===== src/rtl/eth_pkg.sv =====
// Shared definitions for the Ethernet transmit path: frame-scheduler state
// encoding, grant codes and retry counter width.
package eth_pkg;

    localparam int RETRY_W = 4;

    typedef logic [1:0] grant_t;

    localparam grant_t GRANT_NONE = 2'b00;
    localparam grant_t GRANT_DATA = 2'b01;
    localparam grant_t GRANT_CTRL = 2'b10;

    localparam logic [2:0] ST_IDLE   = 3'd0;
    localparam logic [2:0] ST_START  = 3'd1;
    localparam logic [2:0] ST_ACTIVE = 3'd2;
    localparam logic [2:0] ST_RETRY  = 3'd3;
    localparam logic [2:0] ST_DONE   = 3'd4;

endpackage


===== src/rtl/eth_tx_frame_sched_if.sv =====
// Request/ack and tx-state-machine signals around the transmit frame scheduler.
// master = frame sources + tx state machine, slave = scheduler.
interface eth_tx_frame_sched_if;
    import eth_pkg::*;

    logic               DataReq;
    logic               CtrlReq;
    logic               StateIdle;
    logic               StateJam;
    logic               TxDone;
    logic               TxErr;
    logic               TxStartFrm;
    grant_t             Grant;
    logic [RETRY_W-1:0] RetryCnt;
    logic               RetryMax;
    logic               DataAck;
    logic               CtrlAck;
    logic               TxOk;
    logic               Busy;

    modport slave (
        input  DataReq, CtrlReq, StateIdle, StateJam, TxDone, TxErr,
        output TxStartFrm, Grant, RetryCnt, RetryMax, DataAck, CtrlAck, TxOk, Busy
    );

    modport master (
        output DataReq, CtrlReq, StateIdle, StateJam, TxDone, TxErr,
        input  TxStartFrm, Grant, RetryCnt, RetryMax, DataAck, CtrlAck, TxOk, Busy
    );

endinterface


===== src/rtl/eth_tx_frame_sched.sv =====
// Transmit frame scheduler: arbitrates data vs control frames, launches the
// granted frame, counts collision retries and acks the requester on completion.
module eth_tx_frame_sched
    import eth_pkg::*;
#(
    parameter int RETRY_LIMIT = 15,
    parameter int CTRL_BURST  = 2
) (
    input  logic                 MTxClk,
    input  logic                 Reset,
    eth_tx_frame_sched_if.slave  bus
);

    localparam logic [RETRY_W-1:0] RETRY_LIM = RETRY_W'(RETRY_LIMIT);
    // ctrlRun saturates at 3, so a larger burst setting behaves like 3
    // instead of starving the data path forever.
    localparam logic [1:0] BURST_SAT = (CTRL_BURST > 3) ? 2'd3 : 2'(CTRL_BURST);

    logic [2:0]         state;
    grant_t             grant;
    logic [RETRY_W-1:0] retryCnt;
    logic [1:0]         ctrlRun;
    logic               jamQ;
    logic               txOkQ;

    logic retryMax;
    logic jamRise;
    logic anyReq;
    logic pickCtrl;

    assign retryMax = (retryCnt == RETRY_LIM);
    assign jamRise  = bus.StateJam & ~jamQ;
    assign anyReq   = bus.DataReq | bus.CtrlReq;
    assign pickCtrl = bus.CtrlReq & (~bus.DataReq | (ctrlRun < BURST_SAT));

    always_ff @(posedge MTxClk) begin
        if (Reset) begin
            state    <= ST_IDLE;
            grant    <= GRANT_NONE;
            retryCnt <= '0;
            ctrlRun  <= '0;
            jamQ     <= 1'b0;
            txOkQ    <= 1'b0;
        end else begin
            jamQ <= bus.StateJam;
            case (state)
                ST_IDLE: begin
                    if (bus.StateIdle && anyReq) begin
                        retryCnt <= '0;
                        state    <= ST_START;
                        if (pickCtrl) begin
                            grant <= GRANT_CTRL;
                            if (!bus.DataReq)
                                ctrlRun <= '0;
                            else if (ctrlRun != 2'd3)
                                ctrlRun <= ctrlRun + 2'd1;
                        end else begin
                            grant   <= GRANT_DATA;
                            ctrlRun <= '0;
                        end
                    end
                end
                // The tx state machine may sit in idle for carrier sense;
                // keep requesting until it actually leaves.
                ST_START: begin
                    if (!bus.StateIdle)
                        state <= ST_ACTIVE;
                end
                ST_ACTIVE: begin
                    if (bus.TxErr) begin
                        state <= ST_DONE;
                        txOkQ <= 1'b0;
                    end else if (bus.TxDone) begin
                        state <= ST_DONE;
                        txOkQ <= 1'b1;
                    end else if (jamRise) begin
                        if (retryMax) begin
                            state <= ST_DONE;
                            txOkQ <= 1'b0;
                        end else begin
                            retryCnt <= retryCnt + 1'b1;
                            state    <= ST_RETRY;
                        end
                    end
                end
                ST_RETRY: begin
                    if (bus.TxErr) begin
                        state <= ST_DONE;
                        txOkQ <= 1'b0;
                    end else if (bus.StateIdle) begin
                        state <= ST_START;
                    end
                end
                ST_DONE: begin
                    state <= ST_IDLE;
                    grant <= GRANT_NONE;
                end
                default: state <= ST_IDLE;
            endcase
        end
    end

    assign bus.TxStartFrm = (state == ST_START);
    assign bus.Grant      = grant;
    assign bus.RetryCnt   = retryCnt;
    assign bus.RetryMax   = retryMax;
    assign bus.DataAck    = (state == ST_DONE) && (grant == GRANT_DATA);
    assign bus.CtrlAck    = (state == ST_DONE) && (grant == GRANT_CTRL);
    assign bus.TxOk       = (state == ST_DONE) && txOkQ;
    assign bus.Busy       = (state != ST_IDLE);

endmodule


===== src/flat_wrapper.sv =====
// flat-port wrapper written by rule: the top's interface ports become plain ports
module eth_tx_frame_sched_flat import eth_pkg::*;
#(
    parameter int RETRY_LIMIT = 15,
    parameter int CTRL_BURST  = 2
)
  (MTxClk, Reset, bus_DataReq, bus_CtrlReq, bus_StateIdle, bus_StateJam, bus_TxDone, bus_TxErr, bus_TxStartFrm, bus_Grant, bus_RetryCnt, bus_RetryMax, bus_DataAck, bus_CtrlAck, bus_TxOk, bus_Busy);
  eth_tx_frame_sched_if bus_i ();
  input  logic MTxClk;
  input  logic Reset;
  input wire logic [$bits(bus_i.DataReq)-1:0] bus_DataReq;
  input wire logic [$bits(bus_i.CtrlReq)-1:0] bus_CtrlReq;
  input wire logic [$bits(bus_i.StateIdle)-1:0] bus_StateIdle;
  input wire logic [$bits(bus_i.StateJam)-1:0] bus_StateJam;
  input wire logic [$bits(bus_i.TxDone)-1:0] bus_TxDone;
  input wire logic [$bits(bus_i.TxErr)-1:0] bus_TxErr;
  output wire logic [$bits(bus_i.TxStartFrm)-1:0] bus_TxStartFrm;
  output wire logic [$bits(bus_i.Grant)-1:0] bus_Grant;
  output wire logic [$bits(bus_i.RetryCnt)-1:0] bus_RetryCnt;
  output wire logic [$bits(bus_i.RetryMax)-1:0] bus_RetryMax;
  output wire logic [$bits(bus_i.DataAck)-1:0] bus_DataAck;
  output wire logic [$bits(bus_i.CtrlAck)-1:0] bus_CtrlAck;
  output wire logic [$bits(bus_i.TxOk)-1:0] bus_TxOk;
  output wire logic [$bits(bus_i.Busy)-1:0] bus_Busy;
  assign bus_i.DataReq = bus_DataReq;
  assign bus_i.CtrlReq = bus_CtrlReq;
  assign bus_i.StateIdle = bus_StateIdle;
  assign bus_i.StateJam = bus_StateJam;
  assign bus_i.TxDone = bus_TxDone;
  assign bus_i.TxErr = bus_TxErr;
  assign bus_TxStartFrm = bus_i.TxStartFrm;
  assign bus_Grant = bus_i.Grant;
  assign bus_RetryCnt = bus_i.RetryCnt;
  assign bus_RetryMax = bus_i.RetryMax;
  assign bus_DataAck = bus_i.DataAck;
  assign bus_CtrlAck = bus_i.CtrlAck;
  assign bus_TxOk = bus_i.TxOk;
  assign bus_Busy = bus_i.Busy;
  eth_tx_frame_sched #(.RETRY_LIMIT(RETRY_LIMIT), .CTRL_BURST(CTRL_BURST)) u_core (.MTxClk(MTxClk), .Reset(Reset), .bus(bus_i));
endmodule

===== config.mk =====
export PLATFORM = asap7
export DESIGN_NAME = eth_tx_frame_sched_flat
export DESIGN_NICKNAME = d
export VERILOG_FILES = /design/src/rtl/eth_pkg.sv /design/src/rtl/eth_tx_frame_sched_if.sv /design/src/rtl/eth_tx_frame_sched.sv /design/src/flat_wrapper.sv
export SDC_FILE = /design/constraint.sdc
export NUM_CORES = 1
export LEC_CHECK = 0
export ABC_AREA = 1
export CELL_PAD_IN_SITES_DETAIL_PLACEMENT = 1
export CELL_PAD_IN_SITES_GLOBAL_PLACEMENT = 1
export CORE_ASPECT_RATIO = 1.5
export CORE_MARGIN = 1.2
export CORE_UTILIZATION = 39
export CORNER = TC
export CTS_CLUSTER_SIZE = 16
export DETAILED_ROUTE_END_ITERATION = 6
export DONT_BUFFER_PORTS = 1
export PLACE_DENSITY = 0.75
export SYNTH_ARGS = -nofsm -noshare
export SYNTH_HDL_FRONTEND = slang
export SYNTH_SLANG_ARGS = --single-unit

===== constraint.sdc =====
# times in ps, capacitances in fF
create_clock -name MTxClk -period 261 [get_ports MTxClk]
set_input_delay 26.1 -clock MTxClk [delete_from_list [all_inputs] [get_ports MTxClk]]
set_output_delay 26.1 -clock MTxClk [all_outputs]
set_load 5 [all_outputs]

### Word-level counts from Yosys, hierarchy flattened

Cells that the tools add are included.

| cells by class | value |
|---|---|
| equality and inequality tests | 19 |
| order comparisons | 1 |
| reduce and logical (&&, ||, !) cells | 14 |
| mux-type cells | 27 |
| $add $sub $neg | 2 |
| bitwise operators | 6 |

Operators with widths:

| cell | count |
|---|---|
| 2-to-1 mux 3 bit | 8 |
| 2-to-1 mux 4 bit | 5 |
| != test 2 bit, second input constant | 6 |
| case mux 3 bit (4 select lines) | 1 |
| 2-to-1 mux 2 bit | 5 |
| case mux 4 bit (2 select lines) | 1 |
| AND reduction 4 bit | 2 |
| equality test 3 x 2 -> 1 bit, second input constant | 2 |
| != test 3 bit, second input constant | 2 |
| AND reduction 6 bit | 1 |
| nonzero test 2 bit | 3 |
| 2-to-1 mux 1 bit | 5 |
| adder 4 x 1 -> 4 bit, second input constant | 1 |
| equality test 4 bit, second input constant | 1 |
| logical AND 1 bit | 4 |
| != test 2 x 1 -> 1 bit, second input constant | 2 |
| != test 4 x 3 -> 1 bit, second input constant | 1 |
| != test 4 bit, second input constant | 1 |
| case mux 2 bit (2 select lines) | 1 |
| equality test 3 x 1 -> 1 bit, second input constant | 1 |
| equality test 3 bit, second input constant | 1 |
| zero test 3 bit | 1 |
| AND reduction 3 bit | 1 |
| nonzero test 3 bit | 1 |
| other kinds (9) | 12 |

| storage, ports and cells | value |
|---|---|
| output and inout port bits | 12 |
| word-level logic and storage cells | 75 |
| bits of input ports | 8 |
| flip-flop bits (word level) | 13 |

### Depth between registers and ports, before layout

| depth | value |
|---|---|
| depth after elaboration | 6 |
| mapped depth | 8 |
| mapped depth without buffers | 6 |

### Worst setup path after synthesis

No wires, ideal clock.

| timing | value |
|---|---|
| path kind | register to register |
| from | reg u_core.state[2] |
| to | reg u_core.txOkQ |
| data required time | 240.7 ps |
| period minus slack after synthesis | 213.6 ps |
| arrival | 193.3 ps |
| setup time | 20.3 ps |
| path buffers | 1 |
| cell stages (with the launch flop) | 8 |
| path slack | 47.4 ps |
| cell sequence | DFFHQNx1 BUFx6f NAND2x2 NOR2x1 NAND3x1 OAI21x1 AND2x2 NOR2x2 |

| between the ends | value |
|---|---|
| word-level cells in the longest chain between the ends | 3 |
| elaborated cells between the ends (all ways) | 8 |
| those cells by class | 5 x eq/ne; 1 x mux; 2 x reduce/logical |

Ends and longest elaborated chain:

| element | line | source |
|---|---|---|
| start: declaration | eth_tx_frame_sched.sv:19 | `logic [2:0] state;` |
| start signal: assignment | eth_tx_frame_sched.sv:38 | `state <= ST_IDLE;` |
| start signal: assignment | eth_tx_frame_sched.sv:50 | `state <= ST_START;` |
| start signal: assignment | eth_tx_frame_sched.sv:67 | `state <= ST_ACTIVE;` |
| equality test 3 x 2 -> 1 bit | eth_tx_frame_sched.sv:46 | `case (state)` |
| != test 4 bit (no line) (tied with other cells) | - |  |
| AND reduction 4 bit (no line) | - |  |
| end signal: assignment | eth_tx_frame_sched.sv:43 | `txOkQ <= 1'b0;` |
| end signal: assignment | eth_tx_frame_sched.sv:72 | `txOkQ <= 1'b0;` |
| end signal: assignment | eth_tx_frame_sched.sv:75 | `txOkQ <= 1'b1;` |
| end: declaration | eth_tx_frame_sched.sv:24 | `logic txOkQ;` |

Parallel ways exist; a longest one is shown, timed or not.
A chain may end at the register's enable or synchronous reset.

### Final worst setup path

| timing | value |
|---|---|
| from | reg u_core.state[0] |
| to | out bus_CtrlAck |

| between the ends | value |
|---|---|
| word-level cells in the longest chain between the ends | 2 |

Ends and longest elaborated chain:

| element | line | source |
|---|---|---|
| equality test 3 bit | eth_tx_frame_sched.sv:108 | `assign bus.CtrlAck = (state == ST_DONE) && (grant == GRANT_CTRL);` |
| logical AND 1 bit | eth_tx_frame_sched.sv:108 |  |
| end: declaration | flat_wrapper.sv:22 | `output wire logic [$bits(bus_i.CtrlAck)-1:0] bus_CtrlAck;` |

No other way between the ends.

==> impl_metrics.tcl <==
set metrics [dict create \
    clock_latency_ps 43 \
    dpl_cell_area_um2 15.9 \
    synth_fp_nets 128 \
    yosys-top-cells-area "DFFHQNx1 (26%), AOI21x1 (8.9%), NOR2x1 (7.3%)" \
    grt_setup_unrepaired "false" \
    yosysSeqAreaShare 0.264 \
    groute.layer.m4.usage 0.0234 \
    grt_first_pass_wirelength_um 468 \
    cpPeakStageDelay_ps 79 \
    post-route-drc-count 0 \
    max_freq_mhz 3960 \
    first_iter_violations 15 \
    hold-worst-slack_ps 4.12 \
    total_power_mw 0.272 \
    clock-root-buffer "BUFx2" \
    cts_tree "built" \
    clock_sink_count 13 \
    hold_violation_count_in_the_final_report 0 \
    rr_endpoint "u_core.txOkQ" \
    async_flop_share 0 \
    dr_total_vias 969 \
    vertical_die_dimension_um 9.84 \
    synth.lib_cells_used.distinct 24 \
    power_density_mw_per_mm2 16400 \
    synth.top_cell.area_share 0.264 \
    r2r_slack_ps 27 \
    crit_path_max_fanout 5 \
    die_area_um2 72.4 \
    critical_path.most_common_cell "AND3x1" \
    detail_route.wirelength_um 291 \
    p_leak_nw 12.7 \
    min-delay-start "bus_TxDone" \
    globalRouteTotalUtil 0.0528 \
    dp_cells 175 \
    min_period_ps 252 \
    busiest_layer_in_global_routing "M3" \
    place.gp.congestion 0.473 \
    crit_type "reg -> out" \
    fillerInstances 259 \
    cp_slowest_cell "DFFHQNx2" \
    ys_ff_latch 13 \
    synthToLayoutAreaGrowth_pct 15.2 \
    cts-root-to-sink-buffers 2 \
    crit_end_category "primary output" \
    global_route.usage.m3 0.125 \
    floorplan.core_area_um2 34.5 \
    cts_buffers 3 \
    arrival_ps 226 \
    timing.hold.worst.class "in -> reg" \
    port_buffers 0 \
    floorplan.die.width_um 7.36 \
    vdd_ir_drop_max_mv 4.16 \
    synthesis.instances 120 \
    crit_path_cell_trace "BUFx3, AND3x1, AND3x1" \
    number_of_failing_setup_endpoints_in_the_final_timing_report 0 \
    first_pass_iters 2 \
    post_synth.cell_area_avg_um2 0.120 \
    post_synth_instance_area_um2 14.4 \
    global_route.usage.m2 0.0777 \
    period_share 0.966 \
    grt_pass1_vias 1077 \
    synth_top_flop_cell "DFFHQNx1" \
    synth_largest_area_cell "DFFHQNx1" \
    initial_utilization 0.417 \
    drt-vias-per-instance 5.30 \
    grt_start_max_net_pins 12 \
    cap_viol_max_count 0 \
    dpl.hpwl_um 250 \
    finalNetCount 140 \
    run_status "finished, final reports clean" \
    wl_per_cell_um 1.59 \
    min_delay_path_depth 3 \
    cts_htree_levels 1 \
    hold_end "u_core.txOkQ" \
    ant_nets 0 \
    finalClockSkew_ps 3.23 \
    worst-endpoint-required_ps 235 \
    globalRouteOverflowTotal 0 \
    clkSlewWorstSetupHoldPaths_ps 25 \
    fraction_of_layout_cells_with_a_size_suffix_above_1 0.275 \
    yosys.cell_count.top_type "INVx1" \
    timing.slew.headroom 0.729 \
    row_count 26 \
    synthesis.yosys.warnings 1 \
    path_buf_inv 1 \
    top_level_ports 20 \
    timing_worst_slew_pin_value_ps 86.8 \
    timing_max_transition_violations_final 0 \
    critPathTopFamily "flip-flops" \
    antennaDiodeCount 0 \
    reg2reg_from "u_core.state[1]" \
    r2r.worst_path.cells 6 \
    synth_top_cells_by_count "INVx1 (18), DFFHQNx1 (13), NOR2x1 (12)" \
    final_cells 183 \
    timing.critical_path.from_type "flop" \
    final_area_um2 16.6 \
    multi_input_comb_area_um2 8.94 \
    seqCellArea_um2 3.82 \
    tns_ps 0 \
]
[power by group]
part | internal (mW) | switching, mW
Sequential | 0.0749 | 0.0134
Clock | 0.0156 | 0.0200
Combinational | 0.0533 | 0.0948
[tightest hold or removal path: cells and delay by family]
kind | cells | cell delay [ps]
compound gates | 1 | 14
simple gates | 2 | 22
[registers in the layout, indices dropped and copies added, names as in the netlist]
signal / count
u_core.txOkQ: 1
u_core.jamQ: 1
u_core.ctrlRun: 2
u_core.state: 3
u_core.bus.RetryCnt: 4
u_core.bus.Grant: 2
[worst max path at each step]
stage | endpoint | cells past startpoint | startpoint
2_1_floorplan | u_core.txOkQ | 7 | u_core.state[2]
3_3_place_gp | u_core.bus.RetryCnt[2] | 6 | u_core.state[1]
3_5_place_dp | u_core.bus.RetryCnt[2] | 6 | u_core.state[1]
4_1_cts | bus_DataAck | 3 | u_core.state[2]
5_1_grt | bus_CtrlAck | 3 | u_core.state[0]
6_report | bus_CtrlAck | 3 | u_core.state[0]
[logic make-up after synthesis]
logic type / Yosys count / synth area share
XOR/XNOR: 1 / 0.0112
flip-flops: 13 / 0.264
AO/OA/AOI/OAI: 26 / 0.206
AND/OR/NAND/NOR: 54 / 0.405
buffers and inverters: 26 / 0.115
[layer usage]
metal / vias to the layer above / routed length [um]
M3: 37 / 166
M2: 514 / 83
M1: 406 / -
M5: 0 / 16
M4: 12 / 24
M6: 0 / 0
M7: - / 0
[timing repair]
| action | in CTS | in global routing |
|---|---|---|
| hold endpoints to repair | 12 | 1 |
| setup buffers | 0 | 1 |
| gates cloned | 0 | 0 |
| resized for setup | 1 | 1 |
| setup endpoints to repair | 2 | 2 |
| hold buffers | 2 | 1 |
[layout make-up]
| type | count | share of cell area |
|---|---|---|
| tap | 52 | 0.0915 |
| multi-input combinational | 81 | 0.540 |
| clock buffer | 4 | 0.0176 |
| timing repair buffer | 12 | 0.0607 |
| sequential | 13 | 0.231 |
| inverter | 21 | 0.0599 |
[cell usage in the layout (no fill, tap or decap)]
master and count:
AND2x2 3, AND2x4 1, AND3x1 7, AND4x1 2
AO21x1 5, AOI211x1 2, AOI21x1 11, BUFx2 7
BUFx3 9, DFFHQNx1 11, DFFHQNx2 2, INVx1 18
INVx2 2, INVx4 1, NAND2x1 11, NAND2x2 2
NAND3x1 6, NAND3x2 1, NOR2x1 12, NOR2x2 4
OA21x2 3, OAI21x1 5, OR3x1 4, OR4x1 1
XNOR2x2 1
[metrics by stage]
stage	worst slack [ps]	util
floorplan	47.4	-
global route	2.38	0.480
finish	8.76	0.480
global placement	30.3	0.462
detailed placement	27.1	0.462
CTS	2.38	0.475
(Power assumes the default switching activity.)
